`src/rtl/ir_pkg.sv`:
```
// rtl/ir_pkg.sv - shared constants and types for the IR key path
// Key width, system clock rate and the dedup state encoding.
package ir_pkg;

  localparam int KEY_W         = 8;
  localparam int CLK_HZ        = 50_000_000;
  localparam int CYCLES_PER_MS = CLK_HZ / 1000;

  typedef enum logic {
    IDLE,
    HOLD
  } dedup_state_t;

  function automatic int ms_to_cycles(input int ms);
    return ms * CYCLES_PER_MS;
  endfunction

endpackage

```
`src/rtl/ir_sync_fifo.sv`:
```
// rtl/ir_sync_fifo.sv - first-word-fall-through FIFO with level counter
// When empty, dout keeps the most recently popped word (zero after reset).
module ir_sync_fifo #(
  parameter int WIDTH = 8,
  parameter int DEPTH = 4
) (
  input  logic                     clk,
  input  logic                     rst,
  input  logic                     push,
  input  logic [WIDTH-1:0]         din,
  input  logic                     pop,
  output logic [WIDTH-1:0]         dout,
  output logic                     full,
  output logic                     empty,
  output logic [$clog2(DEPTH):0]   level
);

  localparam int AW = $clog2(DEPTH);
  localparam int LW = AW + 1;
  localparam logic [LW-1:0] FULL_LEVEL = LW'(DEPTH);

  logic [WIDTH-1:0] mem_q [DEPTH];
  logic [WIDTH-1:0] mem_d [DEPTH];
  logic [AW-1:0]    wr_ptr_q, wr_ptr_d;
  logic [AW-1:0]    rd_ptr_q, rd_ptr_d;
  logic [LW-1:0]    level_q, level_d;
  logic [WIDTH-1:0] hold_q, hold_d;
  logic             do_push, do_pop;

  assign empty = (level_q == '0);
  assign full  = (level_q == FULL_LEVEL);
  assign level = level_q;
  assign dout  = empty ? hold_q : mem_q[rd_ptr_q];

  always_comb begin
    do_pop   = pop & ~empty;
    // A full queue still takes a word when the head leaves in the same cycle.
    do_push  = push & (~full | do_pop);
    mem_d    = mem_q;
    wr_ptr_d = wr_ptr_q;
    rd_ptr_d = rd_ptr_q;
    level_d  = level_q;
    hold_d   = hold_q;
    if (do_push) begin
      mem_d[wr_ptr_q] = din;
      wr_ptr_d        = wr_ptr_q + AW'(1);
    end
    if (do_pop) begin
      hold_d   = mem_q[rd_ptr_q];
      rd_ptr_d = rd_ptr_q + AW'(1);
    end
    if (do_push && !do_pop) begin
      level_d = level_q + LW'(1);
    end else if (!do_push && do_pop) begin
      level_d = level_q - LW'(1);
    end
  end

  always_ff @(posedge clk) begin
    mem_q <= mem_d;
  end

  always_ff @(posedge clk) begin
    if (rst) begin
      wr_ptr_q <= '0;
      rd_ptr_q <= '0;
      level_q  <= '0;
      hold_q   <= '0;
    end else begin
      wr_ptr_q <= wr_ptr_d;
      rd_ptr_q <= rd_ptr_d;
      level_q  <= level_d;
      hold_q   <= hold_d;
    end
  end

endmodule

```
`src/rtl/ir_key_queue.sv`:
```
// rtl/ir_key_queue.sv - queues decoded IR key codes behind a valid/ready port
// Optional repeat-key suppression is enabled by defining IR_KEY_DEDUP_EN.
module ir_key_queue
  import ir_pkg::*;
#(
  parameter int DEPTH          = 4,
  parameter int HOLDOFF_CYCLES = ms_to_cycles(250)
) (
  input  logic                   clk,
  input  logic                   rst,
  input  logic [KEY_W-1:0]       key_in,
  input  logic                   key_done,
  output logic [KEY_W-1:0]       out_key,
  output logic                   out_valid,
  input  logic                   out_ready,
  output logic [$clog2(DEPTH):0] level,
  output logic                   overflow
);

  logic push_req;
  logic fifo_full, fifo_empty;
  logic overflow_q, overflow_d;

`ifdef IR_KEY_DEDUP_EN
  localparam int CW = $clog2(HOLDOFF_CYCLES + 1);

  dedup_state_t     state_q, state_d;
  logic [KEY_W-1:0] last_key_q, last_key_d;
  logic [CW-1:0]    cnt_q, cnt_d;

  always_comb begin
    push_req   = 1'b0;
    state_d    = state_q;
    last_key_d = last_key_q;
    cnt_d      = cnt_q;
    case (state_q)
      IDLE: begin
        if (key_done) begin
          push_req   = 1'b1;
          last_key_d = key_in;
          cnt_d      = '0;
          state_d    = HOLD;
        end
      end
      HOLD: begin
        cnt_d = cnt_q + CW'(1);
        if (key_done) begin
          // Any key, repeated or not, restarts the hold window.
          cnt_d = '0;
          if (key_in != last_key_q) begin
            push_req   = 1'b1;
            last_key_d = key_in;
          end
        end else if (cnt_q == CW'(HOLDOFF_CYCLES - 1)) begin
          state_d = IDLE;
        end
      end
      default: state_d = IDLE;
    endcase
  end

  always_ff @(posedge clk) begin
    if (rst) begin
      state_q    <= IDLE;
      last_key_q <= '0;
      cnt_q      <= '0;
    end else begin
      state_q    <= state_d;
      last_key_q <= last_key_d;
      cnt_q      <= cnt_d;
    end
  end
`else
  logic unused_holdoff;
  assign unused_holdoff = ^HOLDOFF_CYCLES;
  assign push_req       = key_done;
`endif

  ir_sync_fifo #(
    .WIDTH (KEY_W),
    .DEPTH (DEPTH)
  ) u_fifo (
    .clk   (clk),
    .rst   (rst),
    .push  (push_req),
    .din   (key_in),
    .pop   (out_ready),
    .dout  (out_key),
    .full  (fifo_full),
    .empty (fifo_empty),
    .level (level)
  );

  assign out_valid = ~fifo_empty;
  assign overflow  = overflow_q;

  // Full implies non-empty, so out_ready alone tells whether the head frees a slot.
  always_comb begin
    overflow_d = overflow_q | (push_req & fifo_full & ~out_ready);
  end

  always_ff @(posedge clk) begin
    if (rst) begin
      overflow_q <= 1'b0;
    end else begin
      overflow_q <= overflow_d;
    end
  end

endmodule
```
`config.mk`:
```
export PLATFORM = asap7
export DESIGN_NAME = ir_key_queue
export DESIGN_NICKNAME = d
export VERILOG_FILES = /design/src/rtl/ir_pkg.sv /design/src/rtl/ir_sync_fifo.sv /design/src/rtl/ir_key_queue.sv
export SDC_FILE = /design/constraint.sdc
export NUM_CORES = 1
export LEC_CHECK = 0
export BUFFER_PORTS_ARGS = -buffer_cell BUFx4_ASAP7_75t_R
export CORE_MARGIN = 2.5
export CORE_UTILIZATION = 60
export CORNER = BC
export DETAILED_ROUTE_END_ITERATION = 16
export PLACE_DENSITY = 0.84
export SLEW_MARGIN = 20
export SYNTH_ARGS = -nofsm -noshare
export SYNTH_HDL_FRONTEND = slang
export SYNTH_SLANG_ARGS = --single-unit
```
`constraint.sdc`:
```
# times in ps, capacitances in fF
create_clock -name clk -period 430 [get_ports clk]
set_clock_uncertainty 15 [all_clocks]
set_input_delay 21.5 -clock clk [delete_from_list [all_inputs] [get_ports clk]]
set_output_delay 21.5 -clock clk [all_outputs]
set_load 1 [all_outputs]
```
`asap7_excerpts/config.mk`:
```
# Excerpt of asap7/config.mk
# A value set with ?= is a default, which the design's own settings replace.
export DONT_USE_CELLS          = *x1p*_ASAP7* *xp*_ASAP7*
export DONT_USE_CELLS          += SDF* ICG*
export IO_PLACER_H             ?= M4
export IO_PLACER_V             ?= M5
export MIN_ROUTING_LAYER       ?= M2
export MIN_CLK_ROUTING_LAYER   ?= M4
export MAX_ROUTING_LAYER       ?= M7
```
`asap7_excerpts/tech.lef`:
```
# Excerpt of asap7/lef/asap7_tech_1x_201209.lef
LAYER M2
  TYPE ROUTING ;
  DIRECTION HORIZONTAL ;
  WIDTH 0.018 ;
  PITCH 0.045 0.036 ;
END M2
LAYER M3
  TYPE ROUTING ;
  DIRECTION VERTICAL ;
  PITCH 0.036 ;
  WIDTH 0.018 ;
END M3
LAYER M4
  TYPE ROUTING ;
  DIRECTION HORIZONTAL ;
  PITCH 0.048 ;
  WIDTH 0.024 ;
END M4
LAYER M5
  TYPE ROUTING ;
  DIRECTION VERTICAL ;
  PITCH 0.048 ;
  WIDTH 0.024 ;
END M5
LAYER M6
  TYPE ROUTING ;
  DIRECTION HORIZONTAL ;
  PITCH 0.064 ;
  WIDTH 0.032 ;
END M6
LAYER M7
  TYPE ROUTING ;
  DIRECTION VERTICAL ;
  PITCH 0.064 ;
  WIDTH 0.032 ;
  TYPE ROUTING ;
  DIRECTION VERTICAL ;
END M7
# Excerpt of asap7/lef/asap7sc7p5t_28_R_1x_220121a.lef
SITE asap7sc7p5t
  CLASS CORE ;
  SIZE 0.054 BY 0.270 ;
END asap7sc7p5t
```
`asap7_excerpts/setRC.tcl`:
```
# Excerpt of asap7/setRC.tcl
# Resistance in kohm and capacitance in fF, per um of wire. Final timing uses extracted values instead.
set_layer_rc -layer M2 -resistance 4.62311E-02 -capacitance 1.84542E-01
set_layer_rc -layer M3 -resistance 3.63251E-02 -capacitance 1.53955E-01
set_layer_rc -layer M4 -resistance 2.03083E-02 -capacitance 1.89434E-01
set_layer_rc -layer M5 -resistance 1.93005E-02 -capacitance 1.71593E-01
set_layer_rc -layer M6 -resistance 1.18619E-02 -capacitance 1.76146E-01
set_layer_rc -layer M7 -resistance 1.25311E-02 -capacitance 1.47030E-01
set_wire_rc -signal -resistance 3.23151E-02 -capacitance 1.73323E-01
set_wire_rc -clock -resistance 5.13971E-02 -capacitance 1.44549E-01
```
`asap7_excerpts/cells.lib`:
```
/* An excerpt, not the whole library; the values are those that the flow read. Cells: for some kinds
   of gate, the type with the most instances after synthesis (run 1). Some cells of the worst setup
   path after synthesis (run 1) are included. Delay tables are given for some arcs of that path.
   Where several tables fit an arc's edges, the slowest sets its delay; tables that set no delay on
   this path are left out. The other tables are samples, cut to their first index points. All files
   have the units and conditions of the first. Everything else is left out. */
/* asap7/lib/NLDM/asap7sc7p5t_INVBUF_RVT_FF_nldm_220122.lib.gz */
library (asap7sc7p5t_INVBUF_RVT_FF_nldm_211120) {
  delay_model : table_lookup;
  capacitive_load_unit (1,ff);
  leakage_power_unit : "1pW";
  time_unit : "1ps";
  voltage_unit : "1V";
  nom_temperature : 0;
  nom_voltage : 0.77;
  operating_conditions (PVT_0P77V_0C) {
    process : 1;
    temperature : 0;
    voltage : 0.77;
  }
  cell (INVx1_ASAP7_75t_R) {
    area : 0.04374;
    leakage_power () {
      value : 32.6162;
    }
    pin (Y) {
      direction : output;
      function : "!A";
    }
    pin (A) {
      direction : input;
      capacitance : 0.683716;
    }
  }
}
/* asap7/lib/NLDM/asap7sc7p5t_SIMPLE_RVT_FF_nldm_211120.lib.gz */
library (asap7sc7p5t_SIMPLE_RVT_FF_nldm_250407) {
  lu_table_template (delay_template_7x7) {
    variable_1 : input_net_transition;
    variable_2 : total_output_net_capacitance;
  }
  cell (AND3x1_ASAP7_75t_R) {
    area : 0.08748;
    pin (Y) {
      direction : output;
      function : "(A * B * C)";
      timing () {
        related_pin : "C";
        timing_sense : positive_unate;
        timing_type : combinational;
        cell_fall (delay_template_7x7) {
          index_1 ("5, 10, 20, 40, 80, 160, 320");
          index_2 ("0.72, 1.44, 2.88, 5.76, 11.52, 23.04, 46.08");
          values ( \
            "11.4215, 13.3751, 16.9057, 23.6723, 37.0274, 63.6743, 116.904", \
            "13.1027, 15.0537, 18.5917, 25.3606, 38.7264, 65.3638, 118.613", \
            "15.9746, 17.9579, 21.5274, 28.2997, 41.6746, 68.3109, 121.508", \
            "20.0091, 22.0642, 25.6933, 32.5355, 45.9396, 72.5796, 125.792", \
            "25.5281, 27.711, 31.4229, 38.2771, 51.6962, 78.3985, 131.616", \
            "33.1798, 35.5966, 39.5165, 46.4319, 59.8208, 86.5019, 139.816", \
            "44.1841, 46.9954, 51.2825, 58.402, 71.8316, 98.5371, 151.861" \
          );
        }
      }
    }
    pin (A) {
      direction : input;
      capacitance : 0.653322;
    }
    pin (B) {
      direction : input;
      capacitance : 0.612447;
    }
    pin (C) {
      direction : input;
      capacitance : 0.645417;
    }
  }
  cell (FAx1_ASAP7_75t_R) {
    area : 0.20412;
    pin (CON) {
      direction : output;
      function : "(!A * !B) + (!A * !CI) + (!B * !CI)";
      timing () {
        related_pin : "CI";
        timing_sense : negative_unate;
        timing_type : combinational;
        when : "(!A * B)";
        cell_rise (delay_template_7x7) {
          index_1 ("5, 10, 20, 40, 80, 160, 320");
          index_2 ("0.72, 1.44, 2.88, 5.76, 11.52, 23.04, 46.08");
          values ( \
            "13.4748, 17.357, 24.9282, 39.8634, 69.5852, 128.93, 247.564", \
            "14.9002, 18.8075, 26.4331, 41.4159, 71.1427, 130.533, 249.192", \
            "17.9819, 21.8717, 29.5052, 44.5427, 74.3594, 133.754, 252.422", \
            "23.0376, 27.7676, 35.8551, 50.8996, 80.7694, 140.195, 258.893", \
            "29.8491, 36.0523, 46.5197, 63.7903, 93.7402, 153.196, 271.911", \
            "39.5308, 47.439, 60.9668, 83.2717, 119.301, 179.353, 298.026", \
            "53.6574, 63.7387, 81.1901, 110.409, 157.159, 230.078, 350.627" \
          );
        }
      }
    }
    pin (SN) {
      direction : output;
      function : "(A * B * !CI) + (A * !B * CI) + (!A * B * CI) + (!A * !B * !CI)";
    }
    pin (A) {
      direction : input;
      capacitance : 2.04328;
    }
    pin (B) {
      direction : input;
      capacitance : 2.24198;
    }
    pin (CI) {
      direction : input;
      capacitance : 1.65129;
    }
  }
  cell (NAND2x1_ASAP7_75t_R) {
    area : 0.08748;
    cell_leakage_power : 73.0228;
    leakage_power () {
      value : 73.0228;
    }
    pin (Y) {
      direction : output;
      function : "(!A) + (!B)";
    }
    pin (A) {
      direction : input;
      capacitance : 1.07898;
    }
    pin (B) {
      direction : input;
      capacitance : 1.08055;
    }
  }
}
/* asap7/lib/NLDM/asap7sc7p5t_SEQ_RVT_FF_nldm_220123.lib */
library (asap7sc7p5t_SEQ_RVT_FF_nldm_220123) {
  lu_table_template (delay_template_7x7) {
    variable_1 : input_net_transition;
    variable_2 : total_output_net_capacitance;
  }
  power_lut_template (passive_power_template_7x1) {
    variable_1 : input_transition_time;
  }
  cell (DFFHQNx1_ASAP7_75t_R) {
    area : 0.2916;
    leakage_power () {
      value : 150.698;
    }
    pin (QN) {
      direction : output;
      function : "IQN";
      timing () {
        related_pin : "CLK";
        timing_sense : non_unate;
        timing_type : rising_edge;
        cell_fall (delay_template_7x7) {
          index_1 ("5, 10, 20, 40, 80, 160, 320");
          index_2 ("0.72, 1.44, 2.88, 5.76, 11.52, 23.04, 46.08");
          values ( \
            "32.221, 35.789, 41.5655, 50.4255, 65.2031, 92.4605, 145.878", \
            "33.746, 37.3171, 43.095, 51.954, 66.7169, 93.9906, 147.409", \
            "36.461, 40.0331, 45.8049, 54.6668, 69.46, 96.7046, 150.123", \
            "40.3932, 43.9543, 49.7248, 58.5865, 73.3693, 100.627, 154.045", \
            "45.564, 49.1282, 54.8955, 63.7651, 78.5317, 105.809, 159.231", \
            "52.3004, 55.8437, 61.6145, 70.4879, 85.2735, 112.537, 165.966", \
            "60.604, 64.1543, 69.9242, 78.7897, 93.5819, 120.861, 174.31" \
          );
        }
      }
    }
    pin (CLK) {
      direction : input;
      capacitance : 0.52201;
      internal_power () {
        when : "(!D * !QN)";
        fall_power (passive_power_template_7x1) {
          index_1 ("5, 10, 20");
          values ( \
            "0.729938, 0.724046, 0.718802" \
          );
        }
      }
    }
    pin (D) {
      direction : input;
      capacitance : 0.62135;
    }
    ff (IQN,IQNN) {
      clocked_on : "CLK";
      next_state : "!D";
    }
  }
}
```
**Use of the excerpt's cells after synthesis (run 1)**

Instances and area:

| library cell | count | area of all instances (µm²) |
|---|---|---|
| DFFHQNx1 | 48 | 13.997 |
| NAND2x1 | 44 | 3.849 |
| INVx1 | 36 | 1.575 |
| AND3x1 | 30 | 2.624 |
| FAx1 | 1 | 0.204 |
| types not in the excerpt (23) | 124 | 13.107 |
| all cells | 283 | 35.356 |

**Slew, load and delay along the worst setup path after synthesis (run 1)**

Ideal clock, no wire load.

- Path type: reg2reg
- Launch clock arrival: 0.0 ps

Arc by arc:

| library cell | pins | edges | input slew (ps) | load capacitance (fF) | cell delay (ps) |
|---|---|---|---|---|---|
| DFFHQNx1 | CLK->QN | rise->fall | 0.0 | 5.22 | 47.2 |
| AND3x1 | C->Y | fall->fall | 35.7 | 0.69 | 19.1 |
| BUFx3 | A->Y | fall->fall | 6.8 | 8.71 | 19.6 |
| OR2x2 | B->Y | fall->fall | 17.5 | 1.91 | 20.8 |
| BUFx2 | A->Y | fall->fall | 9.3 | 6.11 | 21.2 |
| AND2x2 | A->Y | fall->fall | 18.1 | 1.65 | 19.5 |
| FAx1 | CI->CON | fall->rise | 7.9 | 1.93 | 20.8 |
| INVx1 | A->Y | rise->fall | 41.2 | 1.83 | 14.7 |
| AND3x1 | C->Y | fall->fall | 18.2 | 0.59 | 15.1 |
| OA33x2 | B2->Y | fall->fall | 5.9 | 1.09 | 25.1 |
| AOI21x1 | A2->Y | fall->rise | 11.1 | 0.62 | 8.7 |

- Arrival: 231.7 ps
- Required time: 399.6 ps
- Setup slack: 167.9 ps

==> summary.md, run 1 <==
| Metric | Value |
|---|---|
| Hpwl dp | 429 um |
| Synth top area cells | DFFHQNx1, NAND2x1, OA21x2 |
| Max-slew violations | 0 |
| Port-buffer cells | 24 |
| Final Non-Filler Cells | 372 |
| Max Buffers Root-to-Sink | 2 |
| Largest net degree at the start of global routing | 21 |
| Yosys Warn Count | 1 |
| Critical Path Start Type | register |
| Number of DRC markers in iteration 0 | 67 |
| Critical Path Fanout Max | 20 |
| Final hold viol count | 0 |
| Peak Freq | 3120 MHz |
| Worst setup EP type | register |
| Max Cap Viol | 0 |
| Net Count, Synth | 296 |
| Post-route setup slack | 109 ps |
| Cell Area, Synth | 35.4 sq um |
| Gr ovfl total | 0 |
| Leading area contributor after synthesis | DFFHQNx1 |
| CP Class | register to register |
| Final setup fails | 0 |
| R2R setup slack | 109 ps |
| First-pass GRT wire length | 1010 um |
| Pre-CTS setup slack | 120 ps |
| Gpl congestion | 0.541 |
| Vias per cell | 6.45 |
| IO Count | 25 |
| Most used cell along the critical path | AND3x1 |
| Post-Place Cells | 344 |
| P&R area growth vs syn | 11.9% |
| Core area | 55.5 sq um |
| CTS tree | built |
| CP peak stage delay | 56 ps |
| Syn Inst Count | 283 |
| DR WL/cell | 1.63 um |
| Fin crit share | 74.6% |
| Nets | 330 |
| CP max-delay cell | DFFHQNx1 |
| Combined area of the multi-input logic cells | 17.7 sq um |
| WP data arrival | 342 ps |
| Root buf cell | BUFx2 |
| Die Height | 12.7 um |
| Full die area | 161 sq um |
| Num Clock Sinks | 48 |
| Fillers | 298 |
| Tmin final | 321 ps |
| Sequential-to-total area share from yosys stat | 39.6% |
| TritonCTS Buffers | 5 |
| Library cells used by synthesis | 28 |
| Initial Util | 63.7% |
| Leak | 23.7 nW |
| Mean Syn Cell Area | 0.125 sq um |
| FF/Latch Area | 14.0 sq um |
| Total negative slack | 0 ps |
| Critical Path RT | 451 ps |
| GRT Resource Usage Total | 4.59% |
| Vias in the first global route | 2206 |
| Worst hold path class | input pin to register |
| WHS | 3.60 ps |
| DRC errors left | 0 |
| Synth Register Bits | 48 |
| Least-Margin Pin Slew | 105 ps |
| Cells along the critical path | AND3x1 -> OR2x2 -> AND2x2 -> FAx1 -> INVx1 -> AND3x1 -> OA33x2 -> AOI21x1 -> BUFx2 |
| Rel. slew slack | 67.2% |
| Status | complete, no violations |
| Worst-skew pair later-pin latency | 41 ps |
| Row count | 27 |
| Clk pin slew, worst setup/hold paths | 31 ps |
| Antenna Nets Post-Route | 0 |
| Resize count post-CTS | 0 |
| Antenna cells | 0 |
| Via count | 2399 |
| Die span in x | 12.7 um |
| Top cell type's share of synthesized area | 39.6% |
| Proportion of layout cells with a drive suffix above 1 | 39.6% |
| Peak supply drop | 0.00496 V |
| RSZ-0062 raised after global routing | false |
| Htree depth | 2 |
| PwrDens | 21700 nW/um^2 |
| WL final | 606 um |
| Drt first pass iters | 4 |
## per-stage QoR
| step | area [sq um] | total power, W | utilization, % |
|---|---|---|---|
| after floorplan | 35.4 | 0.000701 | - |
| after global placement | 37.5 | 0.000778 | 67.5 |
| after detailed placement | 37.5 | 0.000783 | 67.5 |
| after CTS | 39.5 | 0.000861 | 71.1 |
| after global routing | 39.6 | 0.000890 | 71.3 |
| final | 39.6 | 0.000857 | 71.3 |
## placed cells by master (no fill, tap or decap)
cell      synthesis  final
AND2x2            4      4
AND3x1           30     30
AO211x2           1      1
AO21x1           23     23
AO21x2           10     10
AOI21x1           2      2
BUFx2             7     27
BUFx3             5      1
BUFx4             0     24
BUFx4f            0      1
DFFHQNx1         48     48
FAx1              1      1
INVx1            36     36
INVx4             1      1
NAND2x1          44     44
NAND2x2           3      3
NAND3x1           1      1
NOR2x1            2      2
OA211x2          19     19
OA21x2           29     29
OA33x2            1      1
OAI21x1           1      1
OR2x2             4      4
OR3x1             2      2
OR4x1             1      1
XOR2x1            1      1
XOR2x2            1      1
## synthesized netlist by cell type
master,number
AND2x2,4
AND3x1,30
AO211x2,1
AO21x1,23
AO21x2,10
AOI21x1,2
BUFx10,1
BUFx12f,1
BUFx2,7
BUFx3,5
BUFx6f,4
DFFHQNx1,48
FAx1,1
INVx1,36
INVx4,1
NAND2x1,44
NAND2x2,3
NAND3x1,1
NOR2x1,2
OA211x2,19
OA21x2,29
OA33x2,1
OAI21x1,1
OR2x2,4
OR3x1,2
OR4x1,1
XOR2x1,1
XOR2x2,1
## layout make-up
| type | instances | area share [%] |
|---|---|---|
| clock buffers | 8 | 1.58 |
| inverters | 37 | 4.20 |
| multi-input cells | 180 | 44.7 |
| flip-flops and latches | 48 | 35.4 |
| well taps | 54 | 3.98 |
| repair buffers | 45 | 10.1 |
## state kept, by name, summed over array words and instances, names as in the netlist
name             count
u_fifo.mem_q        32
u_fifo.hold_q        8
u_fifo.level         3
u_fifo.rd_ptr_q      2
u_fifo.wr_ptr_q      2
overflow             1
## metal layers
layer  up-vias  wire length (um)  track usage [%]
M1        1002                 -                -
M2        1253               252             10.6
M3         125               279             8.76
M4          19                51             1.61
M5           0                22             1.27
M6           0                 0                0
M7           -                 0                0
## logic make-up after synthesis
logic type                 Yosys count  share of synthesized area, %
AOI/OAI and AO/OA                   86                          25.3
xor gates and xnor gates             2                         0.948
adders and majority gates            1                         0.577
buffers and inverters               55                          10.4
DFF                                 48                          39.6
and+or+nand+nor                     91                          23.3
## power by group
group	switching, W	leakage (nW)	internal (W)
clock network	0.0000528	0.391	0.0000273
logic	0.000183	15.8	0.000259
registers	0.0000541	7.56	0.000281
total	0.000290	23.7	0.000568
## path summary, 6_finish.rpt
kind                                       start          endpoint  depth (start not counted)
worst max register to register   u_fifo.level[1]   u_fifo.level[2]                          9
worst max-delay path             u_fifo.level[1]   u_fifo.level[2]                          9
worst min-delay path                   key_in[0]   u_fifo.mem_q[8]                          4
worst min register to register  u_fifo.mem_q[17]  u_fifo.mem_q[17]                          2
## critical path: cells and delay by family, from the launching register on
| kind | cells | cell delay [ps] |
|---|---|---|
| adder cells (fa/ha/maj) | 1 | 24 |
| AO/OA/AOI/OAI | 2 | 35 |
| buffers and inverters | 2 | 30 |
| AND/OR/NAND/NOR | 4 | 154 |
| flip-flops | 1 | 56 |
## timing repair
item                                   in CTS  in global routing
endpoints found under the hold margin      34                  1
setup buffers                               0                  0
hold buffers                               19                  1
No activity file was read; power rests on OpenSTA's default activity.
==> run 2: changes to the inputs <==
--- a/config.mk
+++ b/config.mk
@@ -7,10 +7,10 @@
 export LEC_CHECK = 0
 export BUFFER_PORTS_ARGS = -buffer_cell BUFx4_ASAP7_75t_R
 export CORE_MARGIN = 2.5
-export CORE_UTILIZATION = 60
+export CORE_UTILIZATION = 59
 export CORNER = BC
 export DETAILED_ROUTE_END_ITERATION = 16
-export PLACE_DENSITY = 0.84
+export PLACE_DENSITY = 0.83
 export SLEW_MARGIN = 20
 export SYNTH_ARGS = -nofsm -noshare
 export SYNTH_HDL_FRONTEND = slang
==> constraint.sdc (replaced) <==
# times in ps, capacitances in fF
create_clock -name clk -period 320 [get_ports clk]
set_clock_uncertainty 15 [all_clocks]
set_input_delay 16 -clock clk [delete_from_list [all_inputs] [get_ports clk]]
set_output_delay 16 -clock clk [all_outputs]
set_load 1 [all_outputs]
==> run 2 against run 1 <==
First-iteration DRC count shrank 9.0%. Count of clock-buffer cells in the layout shrank 1. Sequential power up 31%. Critical path type is now register to output pin. Die area is 1.0% higher. Sequential cell count unchanged. Hold slack worse by 2.3 ps. Largest power group unchanged.
==> summary.md, run 2 (synthesized netlist as in run 1, its figures left out) <==
| Metric | Value |
|---|---|
| Hpwl dp | 431 um (was 429 um) |
| Via count | 2433 (was 2399) |
| Num Clock Sinks | 48 (unchanged) |
| Worst setup EP type | output pin (was register) |
| Fillers | 306 (was 298) |
| WL M4 | 53 um (was 51 um) |
| Antenna cells | 0 (unchanged) |
| Initial Util | 63.2% (was 63.7%) |
| Fin crit share | 79.2% |
| Peak Freq | 3950 MHz |
| CP Class | register to output pin (was register to register) |
| Drt first pass iters | 4 (unchanged) |
| Tmin final | 253 ps |
| Worst-skew pair later-pin latency | 41 ps (about the same) |
| Clk pin slew, worst setup/hold paths | 30 ps (was 31 ps) |
| Total negative slack | 0 ps (unchanged) |
| Port-buffer cells | 24 (unchanged) |
| Number of DRC markers in iteration 0 | 61 (was 67) |
| Leak | 24.1 nW (was 23.7 nW) |
| Root buf cell | BUFx2 (unchanged) |
| RSZ-0062 raised after global routing | false (unchanged) |
| Critical Path Start Type | register (unchanged) |
| Row count | 27 (unchanged) |
| GRT Resource Usage Total | 4.62% (was 4.59%) |
| Status | complete, no violations (unchanged) |
| Proportion of layout cells with a drive suffix above 1 | 40.2% (was 39.6%) |
| Die Height | 12.7 um (about the same) |
| DR WL/cell | 1.63 um (about the same) |
| Antenna Nets Post-Route | 0 (unchanged) |
| Final Non-Filler Cells | 375 (was 372) |
| WL M2 | 253 um (was 252 um) |
| IO Count | 25 (unchanged) |
| WP data arrival | 222 ps (was 342 ps) |
| Die span in x | 12.7 um (about the same) |
| Nets | 334 (was 330) |
| Gpl congestion | 0.533 (was 0.541) |
| TritonCTS Buffers | 5 (unchanged) |
| Rel. slew slack | 73.1% (was 67.2%) |
| Worst hold path class | input pin to register (unchanged) |
| Post-Place Cells | 346 (was 344) |
| Critical Path RT | 289 ps (was 451 ps) |
| Largest register by flop count | u_fifo.mem_q (unchanged) |
| Critical Path Fanout Max | 35 (was 20) |
| Number of flip-flops under the largest register name | 32 (unchanged) |
| Peak supply drop | 0.00530 V (was 0.00496 V) |
| Full die area | 162 sq um (was 161 sq um) |
| PwrDens | 29300 nW/um^2 (was 21700 nW/um^2) |
| Max Cap Viol | 0 (unchanged) |
| Gr ovfl total | 0 (unchanged) |
| CTS tree | built (unchanged) |
| Max-slew violations | 0 (unchanged) |
| Commonest non-fill, non-tap cell in the layout | DFFHQNx1 (unchanged) |
| Most frequent cells in the layout | DFFHQNx1, NAND2x1, INVx1 (unchanged) |
| Htree depth | 2 (unchanged) |
| Least-Margin Pin Slew | 86.2 ps (was 105 ps) |
| First-pass GRT wire length | 1000 um (was 1010 um) |
| Vias per cell | 6.49 (was 6.45) |
| Core area | 55.9 sq um (was 55.5 sq um) |
| WL M3 | 288 um (was 279 um) |
| Largest net degree at the start of global routing | 36 (was 21) |
| Final hold viol count | 0 (unchanged) |
| Vias in the first global route | 2238 (was 2206) |
| Post-CTS Setup Bufs | 0 (unchanged) |
| WL final | 611 um (was 606 um) |
| Max Buffers Root-to-Sink | 2 (unchanged) |
| DRC errors left | 0 (unchanged) |
| P&R area growth vs syn | 12.9% (was 11.9%) |
| Final setup fails | 0 (unchanged) |
run 2: repair_timing:
action / 4_1_cts / 5_1_grt
gates resized for setup: 0 / 0
hold endpoints to repair: 35 / 0
hold buffers: 22 / 0
run 2: where the power goes:
part,leakage (nW),internal (W),total (W),switching (W)
Sequential,7.56,0.000378,0.000440,0.0000618
Combinational,16.0,0.000352,0.000612,0.000260
Clock,0.489,0.0000464,0.000116,0.0000699
run 2: worst paths after layout:
| path | startpoint | end | slack, ps | cells past startpoint |
|---|---|---|---|---|
| worst max-delay path | u_fifo.rd_ptr_q[0] | out_key[6] | 67 | 6 |
| worst min-delay path | out_ready | overflow | 1 | 4 |
| worst max register to register | u_fifo.level[2] | u_fifo.level[2] | 82 | 9 |
| worst min register to register | u_fifo.mem_q[20] | u_fifo.mem_q[20] | 31 | 2 |
run 2: through the flow:
stage | total power [W] | hold slack (ps) | setup WS, ps | utilization, % | area, sq um
after floorplan | 0.000942 | -4.27 | 57.9 | - | 35.4
after global placement | 0.00105 | 14.2 | 97.0 | 67.3 | 37.6
after detailed placement | 0.00106 | 14.3 | 93.8 | 67.3 | 37.6
after CTS | 0.00117 | 0.993 | 69.9 | 71.4 | 39.9
after global routing | 0.00121 | 0.660 | 59.7 | 71.4 | 39.9
final | 0.00117 | 1.33 | 66.7 | 71.4 | 39.9
run 2: metal layers:
metal | track usage [%] | up-vias | part of all wire (%)
M7 | 0 | - | 0
M3 | 8.69 | 113 | 47
M5 | 1.36 | 0 | 2.6
M4 | 1.82 | 19 | 8.7
M6 | 0 | 0 | 0
M2 | 10.6 | 1293 | 41
M1 | - | 1008 | -
run 2: layout make-up:
cell class	instances	area, sq um	share of cell area, %
multi-input combinational	180	17.7	44.3
sequential	48	14.0	35.1
timing repair buffer	49	4.32	10.8
inverter	37	1.66	4.16
tap	54	1.57	3.94
clock buffer	7	0.671	1.68
run 2: critical path, stage by stage (launching register included):
cell      delay [ps]
DFFHQNx1          39
BUFx3             38
NAND2x1           10
OA211x2           28
AO21x1            19
OA21x2            18
BUFx4             18
==> run 3: changes to the inputs <==
--- a/config.mk
+++ b/config.mk
@@ -5,12 +5,13 @@
 export SDC_FILE = /design/constraint.sdc
 export NUM_CORES = 1
 export LEC_CHECK = 0
+export ABC_AREA = 1
 export BUFFER_PORTS_ARGS = -buffer_cell BUFx4_ASAP7_75t_R
 export CORE_MARGIN = 2.5
-export CORE_UTILIZATION = 59
+export CORE_UTILIZATION = 53
 export CORNER = BC
 export DETAILED_ROUTE_END_ITERATION = 16
-export PLACE_DENSITY = 0.83
+export PLACE_DENSITY = 0.79
 export SLEW_MARGIN = 20
 export SYNTH_ARGS = -nofsm -noshare
 export SYNTH_HDL_FRONTEND = slang
==> constraint.sdc (replaced) <==
# times in ps, capacitances in fF
create_clock -name clk -period 220 [get_ports clk]
set_clock_uncertainty 15 [all_clocks]
set_input_delay 11 -clock clk [delete_from_list [all_inputs] [get_ports clk]]
set_output_delay 11 -clock clk [all_outputs]
set_load 1 [all_outputs]
==> run 3 against run 2 <==
Register-to-register slack got worse by 73 ps. Setup slack worse by 65 ps. Total power rose by 16%. Global-route usage shrank 0.13 points. Sequential power rose by 35%. Sequential cell count did not move. Combinational power is 1% higher. Non-clock buffer count grew 39. Largest power group unchanged.
==> summary.md, run 3 <==
| Metric | Value |
|---|---|
| Status | complete, no violations (unchanged) |
| WL final | 623 um (was 611 um) |
| Clk pin slew, worst setup/hold paths | 31 ps (was 30 ps) |
| Die span in x | 13.0 um (was 12.7 um) |
| CTS tree | built (unchanged) |
| Root buf cell | BUFx2 (unchanged) |
| Full die area | 168 sq um (was 162 sq um) |
| Leak | 26.1 nW (was 24.1 nW) |
| Worst hold path class | input pin to register (unchanged) |
| Max Cap Viol | 0 (unchanged) |
| Syn Inst Count | 253 (was 283) |
| Gpl congestion | 0.553 (was 0.533) |
| Number of DRC markers in iteration 0 | 49 (was 61) |
| Rel. slew slack | 79.9% (was 73.1%) |
| Worst-skew pair later-pin latency | 41 ps (about the same) |
| Antenna cells | 0 (unchanged) |
| Core area | 59.6 sq um (was 55.9 sq um) |
| TritonCTS Buffers | 5 (unchanged) |
| First-pass GRT wire length | 996 um (was 1000 um) |
| RSZ-0062 raised after global routing | true (was false) |
| Total negative slack | 0 ps (unchanged) |
| Post-synth top flop | DFFHQNx1 (unchanged) |
| FF/Latch Area | 14.0 sq um (about the same) |
| Library cells used by synthesis | 21 (was 28) |
| PwrDens | 31900 nW/um^2 (was 29300 nW/um^2) |
| DR WL/cell | 1.60 um (was 1.63 um) |
| IO Count | 25 (unchanged) |
| Gr ovfl total | 0 (unchanged) |
| Post-Place Cells | 332 (was 346) |
| Port-buffer cells | 24 (unchanged) |
| Final setup fails | 0 (unchanged) |
| Final Non-Filler Cells | 389 (was 375) |
| Fin crit share | 99.2% |
| Critical Path Fanout Max | 6 (was 35) |
| Number of flip-flops under the largest register name | 32 (unchanged) |
| Net Count, Synth | 266 (was 296) |
| Commonest non-fill, non-tap cell in the layout | DFFHQNx1 (unchanged) |
| Final hold viol count | 0 (unchanged) |
| Combined area of the multi-input logic cells | 17.8 sq um (was 17.7 sq um) |
| Synth Register Bits | 48 (unchanged) |
| Hpwl dp | 429 um (was 431 um) |
| Row count | 28 (was 27) |
| Fillers | 325 (was 306) |
| Max Buffers Root-to-Sink | 2 (unchanged) |
| DRC errors left | 0 (unchanged) |
| Least-Margin Pin Slew | 64.3 ps (was 86.2 ps) |
| Yosys Warn Count | 1 (unchanged) |
| WP data arrival | 192 ps (was 222 ps) |
| Antenna Nets Post-Route | 0 (unchanged) |
| GRT Resource Usage Total | 4.49% (was 4.62%) |
| Most frequent cells after synthesis | DFFHQNx1, AO21x1, NAND2x1 (was DFFHQNx1, NAND2x1, INVx1) |
| P&R area growth vs syn | 26.4% (was 12.9%) |
| Cell Area, Synth | 33.6 sq um (was 35.4 sq um) |
| Vias per cell | 6.28 (was 6.49) |
| Peak supply drop | 0.00606 V (was 0.00530 V) |
| Mean Syn Cell Area | 0.133 sq um (was 0.125 sq um) |
| Leading area contributor after synthesis | DFFHQNx1 (unchanged) |
| Drt first pass iters | 4 (unchanged) |
| Max-slew violations | 0 (unchanged) |
| Tmin final | 218 ps |
| Nets | 346 (was 334) |
| Initial Util | 56.4% (was 63.2%) |
| CP Class | register to output pin (unchanged) |
| Top cell type's share of synthesized area | 41.6% (was 39.6%) |
| Critical Path RT | 194 ps (was 289 ps) |
| Num Clock Sinks | 48 (unchanged) |
| Largest register by flop count | u_fifo.mem_q (unchanged) |
| Htree depth | 2 (unchanged) |
| Die Height | 13.0 um (was 12.7 um) |
| Synth top area cells | DFFHQNx1, AO21x1, NAND2x1 (was DFFHQNx1, NAND2x1, OA21x2) |
| Via count | 2442 (was 2433) |
| Cell with the most instances after synthesis | DFFHQNx1 (unchanged) |
| Sequential-to-total area share from yosys stat | 41.6% (was 39.6%) |
| Most frequent cells in the layout | DFFHQNx1, AO21x1, BUFx2 (was DFFHQNx1, NAND2x1, INVx1) |
| Critical Path Start Type | register (unchanged) |
| Proportion of layout cells with a drive suffix above 1 | 40.5% (was 40.2%) |
| Peak Freq | 4580 MHz |
| Worst setup EP type | output pin (unchanged) |
| Largest net degree at the start of global routing | 18 (was 36) |
| Vias in the first global route | 2193 (was 2238) |
| Async set-reset flop share out of synthesis | 0% (unchanged) |
run 3: changes by cell type in the layout (fill, tap and decap cells not counted), moves of 8 or more:
cell     change
OA211x2     -19
BUFx2       +15
OAI21x1     +21
OA21x2      -12
AND3x1      -17
AO21x2      -10
AOI21x1     +18
INVx1       -29
BUFx4f       +8
BUFx3       +19
AO21x1      +21
BUFx4        -8
run 3: final cells by class:
type                    instances  share of cell area, %
repair buffers                 88                   18.5
clock buffers                   5                  0.858
well taps                      56                   3.84
flip-flops and latches         48                   33.0
multi-input cells             178                   42.0
clock inverters                 2                  0.343
inverters                      12                   1.51
run 3: final timing paths:
check	startpoint	endpoint	slack, ps	cells after the start
max	u_fifo.rd_ptr_q[1]	out_key[4]	2	7
min	key_in[3]	u_fifo.mem_q[11]	2	5
max reg2reg	u_fifo.level[2]	u_fifo.mem_q[12]	9	8
min reg2reg	u_fifo.mem_q[9]	u_fifo.mem_q[9]	21	1
run 3: timing repair:
item,CTS,global route
gates cloned,0,2
hold endpoints to repair,48,5
setup buffers,2,9
setup endpoints to repair,9,9
pin swaps,0,3
hold buffers,35,2
gates resized for setup,4,10
run 3: kinds of logic (layout without fill, tap and decap cells):
logic type	count (synthesis)	after routing	synth area share [%]
AOI/OAI and AO/OA	103	103	31.2
buffers and inverters	28	107	6.07
and+or+nand+nor	73	74	20.5
DFF	48	48	41.6
adders and majority gates	1	1	0.607
run 3: stage by stage:
step	worst slack, ps	utilization, %	power [W]	hold WS, ps	area [sq um]
6_report	1.74	71.3	0.00135	1.63	42.5
5_1_grt	-4.76	71.3	0.00140	0.483	42.5
4_1_cts	0.0428	69.1	0.00131	0.0393	41.2
3_5_place_dp	10.9	63.5	0.00116	17.2	37.8
3_3_place_gp	14.9	63.5	0.00115	17.0	37.8
2_1_floorplan	0.126	-	0.00103	-0.961	33.8
run 3: per-layer routing:
layer	up-vias	wire length [um]	track usage, %
M1	1007	-	-
M2	1313	253	10.3
M3	106	303	8.81
M4	16	51	1.36
M5	0	14	1.29
M6	0	0	0
M7	-	0	0
run 3: power breakdown:
| group | leakage (nW) | switching, W | internal (W) | total [W] |
|---|---|---|---|---|
| clock | 0.315 | 0.000107 | 0.0000365 | 0.000143 |
| sequential | 7.34 | 0.0000795 | 0.000512 | 0.000592 |
| combinational | 18.5 | 0.000273 | 0.000346 | 0.000618 |
run 3: critical path, cell delays in order, from the launching register on:
cell	delay [ps]
DFFHQNx1	49
INVx2	13
BUFx6f	17
AO21x1	15
AO21x1	15
AND2x2	17
AOI21x1	10
BUFx4f	14
